--- src/rtl/excp_trap_commit_if.sv ---
// ---------------------------------------------------------------------------
// excp_trap_commit_if
// Bundles the trap/debug/mret request side, the IFU flush handshake and the
// CSR write-pulse side of excp_trap_commit.
//   slave  : the trap committer (consumes requests, drives flush + CSR pulses)
//   master : the surrounding core (exception detector, IFU, CSR unit)
// Signals:
//   trap_req/dbg_req/mret_req  requests, held until trap_ack
//   trap_cause/pc/tval         trap information, sampled on accept
//   csr_mtvec/csr_mepc         current CSR values used to compute the target
//   trap_ack, busy             accept pulse / handler active
//   flush_req/flush_pc/flush_ack  IFU redirect handshake
//   *_we/*_wd, trap_enter, mret_exit, dbg_enter   one-cycle CSR unit pulses
// ---------------------------------------------------------------------------
interface excp_trap_commit_if #(
    parameter int XLEN = 32
);
    logic            trap_req;
    logic [XLEN-1:0] trap_cause;
    logic [XLEN-1:0] trap_pc;
    logic [XLEN-1:0] trap_tval;
    logic            dbg_req;
    logic            mret_req;
    logic [XLEN-1:0] csr_mtvec;
    logic [XLEN-1:0] csr_mepc;
    logic            trap_ack;
    logic            busy;
    logic            flush_req;
    logic [XLEN-1:0] flush_pc;
    logic            flush_ack;
    logic            mepc_we;
    logic [XLEN-1:0] mepc_wd;
    logic            mcause_we;
    logic [XLEN-1:0] mcause_wd;
    logic            mtval_we;
    logic [XLEN-1:0] mtval_wd;
    logic            trap_enter;
    logic            mret_exit;
    logic            dpc_we;
    logic [XLEN-1:0] dpc_wd;
    logic            dbg_enter;

    modport slave (
        input  trap_req, trap_cause, trap_pc, trap_tval, dbg_req, mret_req,
               csr_mtvec, csr_mepc, flush_ack,
        output trap_ack, busy, flush_req, flush_pc,
               mepc_we, mepc_wd, mcause_we, mcause_wd, mtval_we, mtval_wd,
               trap_enter, mret_exit, dpc_we, dpc_wd, dbg_enter
    );

    modport master (
        output trap_req, trap_cause, trap_pc, trap_tval, dbg_req, mret_req,
               csr_mtvec, csr_mepc, flush_ack,
        input  trap_ack, busy, flush_req, flush_pc,
               mepc_we, mepc_wd, mcause_we, mcause_wd, mtval_we, mtval_wd,
               trap_enter, mret_exit, dpc_we, dpc_wd, dbg_enter
    );
endinterface

--- src/rtl/excp_trap_commit.sv ---
// ---------------------------------------------------------------------------
// excp_trap_commit
// Takes one trap / debug-entry / mret request at a time, redirects the IFU to
// the trap vector, debug entry or mepc through the flush handshake, then
// issues one-cycle CSR write pulses for that request.
// Ports:
//   clk  core clock
//   rst  synchronous active-high reset; drops any in-flight request
//   bus  excp_trap_commit_if.slave (requests, flush handshake, CSR pulses)
// Flow: IDLE --accept--> FLUSH --flush_ack--> COMMIT (1 cycle) --> IDLE
// ---------------------------------------------------------------------------
module excp_trap_commit #(
    parameter int              XLEN      = 32,
    parameter logic [XLEN-1:0] DBG_ENTRY = XLEN'(32'h0000_0800)
) (
    input  logic               clk,
    input  logic               rst,
    excp_trap_commit_if.slave  bus
);

    typedef enum logic [1:0] {S_IDLE, S_FLUSH, S_COMMIT} state_e;
    typedef enum logic [1:0] {K_TRAP, K_DBG, K_MRET}     kind_e;

    state_e          state_q, state_d;
    kind_e           kind_q,  kind_d;
    logic [XLEN-1:0] cause_q, cause_d;
    logic [XLEN-1:0] pc_q,    pc_d;
    logic [XLEN-1:0] tval_q,  tval_d;
    logic [XLEN-1:0] tgt_q,   tgt_d;

    logic            any_req;
    logic            accept;
    logic [XLEN-1:0] trap_base;
    logic [XLEN-1:0] trap_tgt;
    logic [XLEN-1:0] mtval_sel;

    assign any_req = bus.dbg_req | bus.trap_req | bus.mret_req;
    // No accept during reset: the acked request would be dropped by the
    // reset edge while the requester already believes it was taken.
    assign accept  = (state_q == S_IDLE) && any_req && !rst;

    // Vectored mode only offsets interrupts; exceptions always go to base.
    assign trap_base = {bus.csr_mtvec[XLEN-1:2], 2'b00};
    assign trap_tgt  = (bus.csr_mtvec[1:0] == 2'b01 && bus.trap_cause[XLEN-1])
                     ? trap_base + {{(XLEN-7){1'b0}}, bus.trap_cause[4:0], 2'b00}
                     : trap_base;

    // mtval: faulting address/instruction for causes 0-2 and 4-7,
    // the pc for breakpoint (3), zero for everything else incl. interrupts.
    assign mtval_sel = (cause_q == XLEN'(3)) ? pc_q
                     : (cause_q <  XLEN'(8)) ? tval_q
                     : '0;

    // State and latched-request registers
    always_ff @(posedge clk) begin
        if (rst) begin
            state_q <= S_IDLE;
            kind_q  <= K_TRAP;
            cause_q <= '0;
            pc_q    <= '0;
            tval_q  <= '0;
            tgt_q   <= '0;
        end else begin
            state_q <= state_d;
            kind_q  <= kind_d;
            cause_q <= cause_d;
            pc_q    <= pc_d;
            tval_q  <= tval_d;
            tgt_q   <= tgt_d;
        end
    end

    // Next-state logic; request information is captured only on accept
    always_comb begin
        state_d = state_q;
        kind_d  = kind_q;
        cause_d = cause_q;
        pc_d    = pc_q;
        tval_d  = tval_q;
        tgt_d   = tgt_q;
        case (state_q)
            S_IDLE: begin
                if (accept) begin
                    state_d = S_FLUSH;
                    cause_d = bus.trap_cause;
                    pc_d    = bus.trap_pc;
                    tval_d  = bus.trap_tval;
                    // Priority dbg > trap > mret; losers stay asserted.
                    if (bus.dbg_req) begin
                        kind_d = K_DBG;
                        tgt_d  = DBG_ENTRY;
                    end else if (bus.trap_req) begin
                        kind_d = K_TRAP;
                        tgt_d  = trap_tgt;
                    end else begin
                        kind_d = K_MRET;
                        tgt_d  = bus.csr_mepc;
                    end
                end
            end
            S_FLUSH:  if (bus.flush_ack) state_d = S_COMMIT;
            S_COMMIT: state_d = S_IDLE;
            default:  state_d = S_IDLE;
        endcase
    end

    // Outputs
    always_comb begin
        bus.trap_ack   = accept;
        bus.busy       = (state_q != S_IDLE);
        bus.flush_req  = 1'b0;
        bus.flush_pc   = '0;
        bus.mepc_we    = 1'b0;
        bus.mepc_wd    = '0;
        bus.mcause_we  = 1'b0;
        bus.mcause_wd  = '0;
        bus.mtval_we   = 1'b0;
        bus.mtval_wd   = '0;
        bus.trap_enter = 1'b0;
        bus.mret_exit  = 1'b0;
        bus.dpc_we     = 1'b0;
        bus.dpc_wd     = '0;
        bus.dbg_enter  = 1'b0;
        if (state_q == S_FLUSH) begin
            bus.flush_req = 1'b1;
            bus.flush_pc  = tgt_q;
        end
        if (state_q == S_COMMIT) begin
            case (kind_q)
                K_TRAP: begin
                    bus.mepc_we    = 1'b1;
                    bus.mepc_wd    = {pc_q[XLEN-1:1], 1'b0};
                    bus.mcause_we  = 1'b1;
                    bus.mcause_wd  = cause_q;
                    bus.mtval_we   = 1'b1;
                    bus.mtval_wd   = mtval_sel;
                    bus.trap_enter = 1'b1;
                end
                K_DBG: begin
                    bus.dpc_we    = 1'b1;
                    bus.dpc_wd    = pc_q;
                    bus.dbg_enter = 1'b1;
                end
                K_MRET:  bus.mret_exit = 1'b1;
                default: ;
            endcase
        end
    end

endmodule

--- src/flat_wrapper.sv ---
// flat-port wrapper written by rule: the top's interface ports become plain ports
module excp_trap_commit_flat 
#(
    parameter int              XLEN      = 32,
    parameter logic [XLEN-1:0] DBG_ENTRY = XLEN'(32'h0000_0800)
)
  (clk, rst, bus_trap_req, bus_trap_cause, bus_trap_pc, bus_trap_tval, bus_dbg_req, bus_mret_req, bus_csr_mtvec, bus_csr_mepc, bus_flush_ack, bus_trap_ack, bus_busy, bus_flush_req, bus_flush_pc, bus_mepc_we, bus_mepc_wd, bus_mcause_we, bus_mcause_wd, bus_mtval_we, bus_mtval_wd, bus_trap_enter, bus_mret_exit, bus_dpc_we, bus_dpc_wd, bus_dbg_enter);
  excp_trap_commit_if #(.XLEN(XLEN)) bus_i ();
  input  logic clk;
  input  logic rst;
  input wire logic [$bits(bus_i.trap_req)-1:0] bus_trap_req;
  input wire logic [$bits(bus_i.trap_cause)-1:0] bus_trap_cause;
  input wire logic [$bits(bus_i.trap_pc)-1:0] bus_trap_pc;
  input wire logic [$bits(bus_i.trap_tval)-1:0] bus_trap_tval;
  input wire logic [$bits(bus_i.dbg_req)-1:0] bus_dbg_req;
  input wire logic [$bits(bus_i.mret_req)-1:0] bus_mret_req;
  input wire logic [$bits(bus_i.csr_mtvec)-1:0] bus_csr_mtvec;
  input wire logic [$bits(bus_i.csr_mepc)-1:0] bus_csr_mepc;
  input wire logic [$bits(bus_i.flush_ack)-1:0] bus_flush_ack;
  output wire logic [$bits(bus_i.trap_ack)-1:0] bus_trap_ack;
  output wire logic [$bits(bus_i.busy)-1:0] bus_busy;
  output wire logic [$bits(bus_i.flush_req)-1:0] bus_flush_req;
  output wire logic [$bits(bus_i.flush_pc)-1:0] bus_flush_pc;
  output wire logic [$bits(bus_i.mepc_we)-1:0] bus_mepc_we;
  output wire logic [$bits(bus_i.mepc_wd)-1:0] bus_mepc_wd;
  output wire logic [$bits(bus_i.mcause_we)-1:0] bus_mcause_we;
  output wire logic [$bits(bus_i.mcause_wd)-1:0] bus_mcause_wd;
  output wire logic [$bits(bus_i.mtval_we)-1:0] bus_mtval_we;
  output wire logic [$bits(bus_i.mtval_wd)-1:0] bus_mtval_wd;
  output wire logic [$bits(bus_i.trap_enter)-1:0] bus_trap_enter;
  output wire logic [$bits(bus_i.mret_exit)-1:0] bus_mret_exit;
  output wire logic [$bits(bus_i.dpc_we)-1:0] bus_dpc_we;
  output wire logic [$bits(bus_i.dpc_wd)-1:0] bus_dpc_wd;
  output wire logic [$bits(bus_i.dbg_enter)-1:0] bus_dbg_enter;
  assign bus_i.trap_req = bus_trap_req;
  assign bus_i.trap_cause = bus_trap_cause;
  assign bus_i.trap_pc = bus_trap_pc;
  assign bus_i.trap_tval = bus_trap_tval;
  assign bus_i.dbg_req = bus_dbg_req;
  assign bus_i.mret_req = bus_mret_req;
  assign bus_i.csr_mtvec = bus_csr_mtvec;
  assign bus_i.csr_mepc = bus_csr_mepc;
  assign bus_i.flush_ack = bus_flush_ack;
  assign bus_trap_ack = bus_i.trap_ack;
  assign bus_busy = bus_i.busy;
  assign bus_flush_req = bus_i.flush_req;
  assign bus_flush_pc = bus_i.flush_pc;
  assign bus_mepc_we = bus_i.mepc_we;
  assign bus_mepc_wd = bus_i.mepc_wd;
  assign bus_mcause_we = bus_i.mcause_we;
  assign bus_mcause_wd = bus_i.mcause_wd;
  assign bus_mtval_we = bus_i.mtval_we;
  assign bus_mtval_wd = bus_i.mtval_wd;
  assign bus_trap_enter = bus_i.trap_enter;
  assign bus_mret_exit = bus_i.mret_exit;
  assign bus_dpc_we = bus_i.dpc_we;
  assign bus_dpc_wd = bus_i.dpc_wd;
  assign bus_dbg_enter = bus_i.dbg_enter;
  excp_trap_commit #(.XLEN(XLEN), .DBG_ENTRY(DBG_ENTRY)) u_core (.clk(clk), .rst(rst), .bus(bus_i));
endmodule
--- config.mk ---
export PLATFORM = ihp-sg13g2
export DESIGN_NAME = excp_trap_commit_flat
export DESIGN_NICKNAME = d
export VERILOG_FILES = /design/src/rtl/excp_trap_commit_if.sv /design/src/rtl/excp_trap_commit.sv /design/src/flat_wrapper.sv
export SDC_FILE = /design/constraint.sdc
export NUM_CORES = 1
export LEC_CHECK = 0
export BUFFER_PORTS_ARGS = -buffer_cell sg13g2_buf_4
export CAP_MARGIN = 10
export CORE_ASPECT_RATIO = 2
export CORE_MARGIN = 20
export CORE_UTILIZATION = 55
export DETAILED_ROUTE_END_ITERATION = 16
export PLACE_DENSITY = 0.88
export SYNTH_ARGS = -nofsm -noshare
export SYNTH_HDL_FRONTEND = slang
export SYNTH_SLANG_ARGS = --single-unit
--- constraint.sdc ---
create_clock -name clk -period 4.84 [get_ports clk]
set_clock_uncertainty 0.2 [all_clocks]
set_input_delay 0.968 -clock clk [delete_from_list [all_inputs] [get_ports clk]]
set_output_delay 0.968 -clock clk [all_outputs]
set_load 0.02 [all_outputs]
==> flow_summary_export.csv, run 1 <==
group,metric,value,unit
timing,finalCritPeriodShare,76.1,%
synthesis,yosys.area_share.xor_xnor,2.62,%
global_route,grt_pass1_wl,65700,µm
clock_tree,cts_buffer_depth,3,
clock_tree,cts_resized,0,
clock_tree,cts_setup_buffers,0,
power_and_ir_drop,vdd_drop_max,4.19,mV
final_layout,fin_nets,1723,
final_layout,final-instance-count-excl-fill,1559,
synthesis,yosys_warnings,1,
worst_setup_path,worstSetupPathType,"reg2out",
clock_tree,holdBufCountCts,0,
die,ios,336,
timing,fmax,0.272,GHz
min_path,hp-class,"reg2reg",
synthesis,syn_inst,1030,
die,die_y,269,µm
placed_design,numPortBuffers,334,
worst_setup_path,worstPathArrival,2.51,ns
drt,first_pass_iters,5,
drt,ant_nets,0,
synthesis,synthSimpleGateAreaFrac,31.7,%
worst_setup_path,path_cells,"nand2b_1 -> nor3_1 -> nand4_1 -> buf_1 -> buf_1 -> buf_1 -> a21oi_1 -> buf_4",
status,outcome,"complete, but fails checks",
placed_design,pre_cts_ws,1.51,ns
power_and_ir_drop,p_per_area,156,nW/µm²
synthesis,syn_area,14400,µm²
drt,wl,44200,µm
die,die_w,154,µm
drt,wl_per_cell,28.4,µm
synthesis,synth_comb_area_leader,"simple AND/OR/NAND/NOR gates",
die,nWellTaps,0,
final_layout,postLayoutCellArea,21700,µm²
global_route,antenna_found_initial,0,
timing,slew_headroom,76.5,%
placed_design,post-dp-hpwl,35200,µm
final_layout,multi_input_area,7030,µm²
placed_design,globalplace.congestion,0.621,
clock_tree,cts_tree,"done",
clock_tree,clock-root-buffer,"buf_8",
synthesis,synth.area.mux_share,0.126,%
synthesis,yosysUniqueCellTypes,36,
timing,drv_fanout,1,
clock_tree,insertion_delay,0.36,ns
drt,via_per_inst,5.73,
global_route,grt_usage,14.3,%
final_layout,final_core_util,85.4,%
status,violations,"max-fanout violations",
drt,drcViolationCount,0,
clock_tree,cts_max_level,5,
worst_setup_path,critPathSlowestCell,"nand4_1",
global_route,grt_pass1_vias,8740,
power_and_ir_drop,power.leakage,422,nW
timing,rsz0062_at_grt,"false",
synthesis,synth_compound_area_share,14.4,%
drt,drt_iter0_drc,635,
worst_setup_path,crit_buf_inv,4,
final_layout,regArea,6470,µm²
worst_setup_path,crit_path_end_kind,"output pin",
synthesis,seq_area_frac_synth,44.9,%
final_layout,areaGrowthSynthToFinish,50.5,%
global_route,grt_max_degree,17,
final_layout,nFillCells,987,
timing,hold_viol,0,
flow_run,maxCapViolations,0,
clock_tree,cts_num_sinks,132,
timing,setup_viol,0,
placed_design,placed_cell_area,20100,µm²
die,fp.coreArea,25400,µm²
worst_setup_path,critPathTopFamily,"simple AND/OR/NAND/NOR gates",
die,rows,59,
synthesis,ys_seq_elements,132,
worst_setup_path,cp_max_fo,8,
timing,slew_viol_final,0,
worst_setup_path,max_stage_delay,0.54,ns
die,start_util,56.7,%
global_route,globalRoute.totalOverflow,0,
drt,vias,8927,
worst_setup_path,crit_top_cell,"buf_1",
clock_tree,cts_buffers,49,
timing,min_period,3.68,ns
synthesis,synth.avg_cell_area,14.0,µm²
clock_tree,clk_pin_slew_worst_paths,0.02,ns
timing,setup_tns,0,ns
worst_setup_path,cp.required,3.67,ns
worst_setup_path,worstSetupStartpointType,"flip-flop",
placed_design,dp.cells,1506,
synthesis,synth-main-ff-cell,"dfrbpq_1",
final_layout,drive_gt1_share,25.0,%
final_layout,n_antenna_cell,0,
timing,worst_pin_slew,0.588,ns
die,dieArea,41500,µm²
timing,setup_slack,1.16,ns
cells by family (layout without fill, tap and decap cells):
kind of cell | Yosys count | count (layout)
xor gates and xnor gates | 26 | 26
DFF | 132 | 132
muxes | 1 | 1
and+or+nand+nor | 551 | 551
other | 2 | 133
buffers and inverters | 105 | 503
AOI/OAI and AO/OA | 213 | 213
worst min-delay path, delay by kind of cell (launching register included):
family,cells,cell delay (ns)
DFF,1,0.17
and+or+nand+nor,1,0.04
AOI/OAI and AO/OA,1,0.05
sequential cells by signal (all words and copies together) (netlist names):
name            flops
u_core.cause_q     32
u_core.pc_q        32
u_core.tgt_q       32
u_core.tval_q      32
u_core.kind_q       2
u_core.state_q      2
synth_stat cells (all sizes together), types with 10 or more instances:
master / count / area share (%)
buf: 94 / 5.7
inv: 11 / 0.42
a21oi: 165 / 10
nor2: 21 / 1.1
a21o: 25 / 2.2
o21ai: 13 / 0.82
nand4: 14 / 1.1
xnor2: 22 / 2.2
nor3: 10 / 0.63
nand3: 30 / 1.9
dfrbpq: 132 / 45
and2: 144 / 9.1
nand2: 292 / 15
per-stage QoR:
stage / total power [mW] / hold slack [ns]
2_1_floorplan: 1.81 / 0.0720
3_3_place_gp: 1.97 / 0.0805
3_5_place_dp: 1.98 / 0.0915
4_1_cts: 3.38 / 0.0987
5_1_grt: 3.47 / 0.116
6_report: 3.38 / 0.100
power breakdown:
group / total [mW] / switching [mW] / internal, mW
sequential: 1.63 / 0.0411 / 1.58
clock: 1.39 / 0.413 / 0.981
combinational: 0.363 / 0.204 / 0.158
total: 3.38 / 0.658 / 2.72
final cells by class:
cell class                      count  area share, %
Timing Repair Buffer              439           25.9
Tie cell                          133           4.46
Sequential cell                   132           29.9
Inverter                           11          0.276
Clock inverter                      4          0.101
Multi-Input combinational cell    791           32.5
Clock buffer                       49           6.94
placed cells by master, fill, tap and decap left out, types with 3 or more instances in the layout:
cell type,count
a21o_1,25
a21oi_1,164
a221oi_1,8
and2_1,143
and3_1,4
and4_1,5
buf_1,105
buf_16,16
buf_4,334
buf_8,33
dfrbpq_1,132
inv_1,15
nand2_1,291
nand2b_1,3
nand3_1,30
nand4_1,14
nor2_1,19
nor2b_1,4
nor3_1,10
nor4_1,7
o21ai_1,13
or2_1,8
or4_1,4
tiehi,132
xnor2_1,22
xor2_1,4
per-layer routing:
metal / part of all wire (%) / track usage [%] / vias up / wire (µm)
Metal1: - / - / 4423 / -
Metal2: 49 / 36.5 / 4119 / 21800
Metal3: 44 / 21.6 / 385 / 19700
Metal4: 6.2 / 0.665 / 0 / 2730
Metal5: 0 / 0 / - / 0
final timing paths:
path | start | to | slack [ns] | cells after the start
max | u_core.state_q[1]$_SDFFE_PP0P_ | bus_mtval_wd[25] | 1.16 | 8
min | u_core.tval_q[25]$_SDFFE_PP0P_ | u_core.tval_q[25]$_SDFFE_PP0P_ | 0.10 | 2
max reg2reg | u_core.state_q[1]$_SDFFE_PP0P_ | u_core.cause_q[26]$_SDFFE_PP0P_ | 2.62 | 10
min reg2reg | u_core.tval_q[25]$_SDFFE_PP0P_ | u_core.tval_q[25]$_SDFFE_PP0P_ | 0.10 | 2
No activity file was read; power rests on OpenSTA's default activity.
==> run 2: changes to the inputs <==
CORE_UTILIZATION = 51   (was 55)
PLACE_DENSITY = 0.82   (was 0.88)
clock period = 3.4 ns   (was 4.84 ns; I/O delays follow)
==> flow_summary_export.csv, run 2 (synthesized netlist as in run 1, its figures left out) <==
group,metric,value,unit
final_layout,postLayoutCellArea,21800,µm²
drt,first_pass_iters,5,
worst_setup_path,cp_max_fo,8,
die,die_w,159,µm
timing,setup_tns,0,ns
power_and_ir_drop,p_int,3.88,mW
worst_setup_path,worstSetupStartpointType,"flip-flop",
clock_tree,cts_num_sinks,132,
clock_tree,cts_resized,0,
power_and_ir_drop,clock_power_share,41.0,%
power_and_ir_drop,seqPwrFrac,48.2,%
clock_tree,cts_buffers,49,
power_and_ir_drop,pwr-share-comb,10.8,%
drt,ant_nets,0,
final_layout,fin_nets,1735,
drt,drt_iter0_drc,474,
global_route,grt_usage,13.1,%
worst_setup_path,crit_path_end_kind,"output pin",
drt,drcViolationCount,0,
timing,min_period,2.97,ns
timing,hold_viol,0,
timing,fmax,0.337,GHz
global_route,grt_pass1_wl,64400,µm
final_layout,layout_common_cells,"334 x buf_4, 291 x nand2_1, 164 x a21oi_1",
power_and_ir_drop,power.leakage,552,nW
power_and_ir_drop,vdd_drop_max,3.27,mV
die,ios,336,
placed_design,globalplace.congestion,0.624,
flow_run,maxCapViolations,0,
timing,worst_pin_slew,0.622,ns
global_route,grt_max_degree,17,
die,dieArea,44100,µm²
clock_tree,clk_pin_slew_worst_paths,0.02,ns
status,violations,"max-fanout violations",
drt,wl_per_cell,27.1,µm
global_route,globalRoute.totalOverflow,0,
timing,setup_viol,0,
final_layout,areaGrowthSynthToFinish,51.2,%
power_and_ir_drop,p_per_area,220,nW/µm²
min_path,hp-class,"reg2reg",
power_and_ir_drop,swShare,19.0,%
drt,wl,42500,µm
die,fp.coreArea,27800,µm²
clock_tree,insertion_delay,0.36,ns
global_route,grt_pass1_vias,8632,
die,rows,62,
power_and_ir_drop,switchingPower,0.913,mW
die,start_util,51.8,%
worst_setup_path,cp.required,2.52,ns
global_route,antenna_found_initial,0,
final_layout,n_antenna_cell,0,
final_layout,layout_commonest_cell,"buf_4",
clock_tree,cts_setup_buffers,0,
status,outcome,"complete, but fails checks",
timing,slew_viol_final,0,
timing,slew_headroom,75.2,%
die,die_y,278,µm
clock_tree,cts_buffer_depth,3,
drt,via_per_inst,5.54,
timing,rsz0062_at_grt,"false",
final_layout,drive_gt1_share,25.2,%
clock_tree,cts_max_level,5,
timing,drv_fanout,1,
clock_tree,cts_tree,"done",
timing,finalCritPeriodShare,87.4,%
placed_design,numPortBuffers,334,
clock_tree,clock-root-buffer,"buf_8",
worst_setup_path,worstPathArrival,2.09,ns
placed_design,placed_cell_area,20200,µm²
drt,vias,8708,
die,nWellTaps,0,
worst_setup_path,worstSetupPathType,"reg2out",
clock_tree,holdBufCountCts,0,
placed_design,post-dp-hpwl,35200,µm
[run 2: cell types whose count changed in the layout (fill, tap and decap cells not counted)]
cell   before  now
buf_2       0    7
buf_1     105  110
[run 2: per-layer routing]
metal | track usage (%) | routed length (µm)
Metal2 | 33.3 | 21300
Metal5 | 0 | 0
Metal3 | 20.4 | 19400
Metal4 | 0.405 | 1820
[run 2: cell type report]
cell class	instances	area (µm²)
multi-input cells	791	7030
clock buffers	49	1500
clock inverters	4	21.8
inverters	11	59.9
flip-flops and latches	132	6470
tie cells	133	965
repair buffers	451	5710
fillers	1248	6020
[run 2: critical path, stage by stage, from the launching register on]
cell	delay, ns
dfrbpq_1	0.19
or4_1	0.23
nor4_1	0.23
nand4_1	0.59
buf_2	0.26
a21oi_1	0.10
buf_4	0.13
[run 2: power groups by stage]
stage	Combinational (mW)	Clock (mW)	Sequential (mW)
2_1_floorplan	0.275	0	2.31
3_3_place_gp	0.500	0	2.32
3_5_place_dp	0.505	0	2.33
4_1_cts	0.511	1.98	2.31
5_1_grt	0.567	2.06	2.32
6_report	0.515	1.97	2.31
[run 2: per-stage QoR]
step | util [%] | setup WS [ns] | power [mW] | cells | hold WS [ns]
floorplan | - | 1.20 | 2.58 | 1161 | 0.0720
global placement | 72.8 | 0.853 | 2.82 | 1518 | 0.0823
detailed placement | 72.8 | 0.840 | 2.83 | 1518 | 0.0869
CTS | 78.3 | 0.423 | 4.80 | 1571 | 0.0951
global route | 78.3 | 0.236 | 4.95 | 1571 | 0.110
finish | 78.3 | 0.429 | 4.79 | 1571 | 0.0929
[run 2: path summary, 6_finish.rpt]
| path | depth (start not counted) | slack [ns] | to | startpoint |
|---|---|---|---|---|
| max | 6 | 0.43 | bus_mtval_wd[9] | u_core.cause_q[23]$_SDFFE_PP0P_ |
| min | 2 | 0.09 | u_core.tgt_q[1]$_SDFFE_PP0P_ | u_core.tgt_q[1]$_SDFFE_PP0P_ |
| max reg2reg | 9 | 1.40 | u_core.cause_q[12]$_SDFFE_PP0P_ | u_core.state_q[1]$_SDFFE_PP0P_ |
| min reg2reg | 2 | 0.09 | u_core.tgt_q[1]$_SDFFE_PP0P_ | u_core.tgt_q[1]$_SDFFE_PP0P_ |
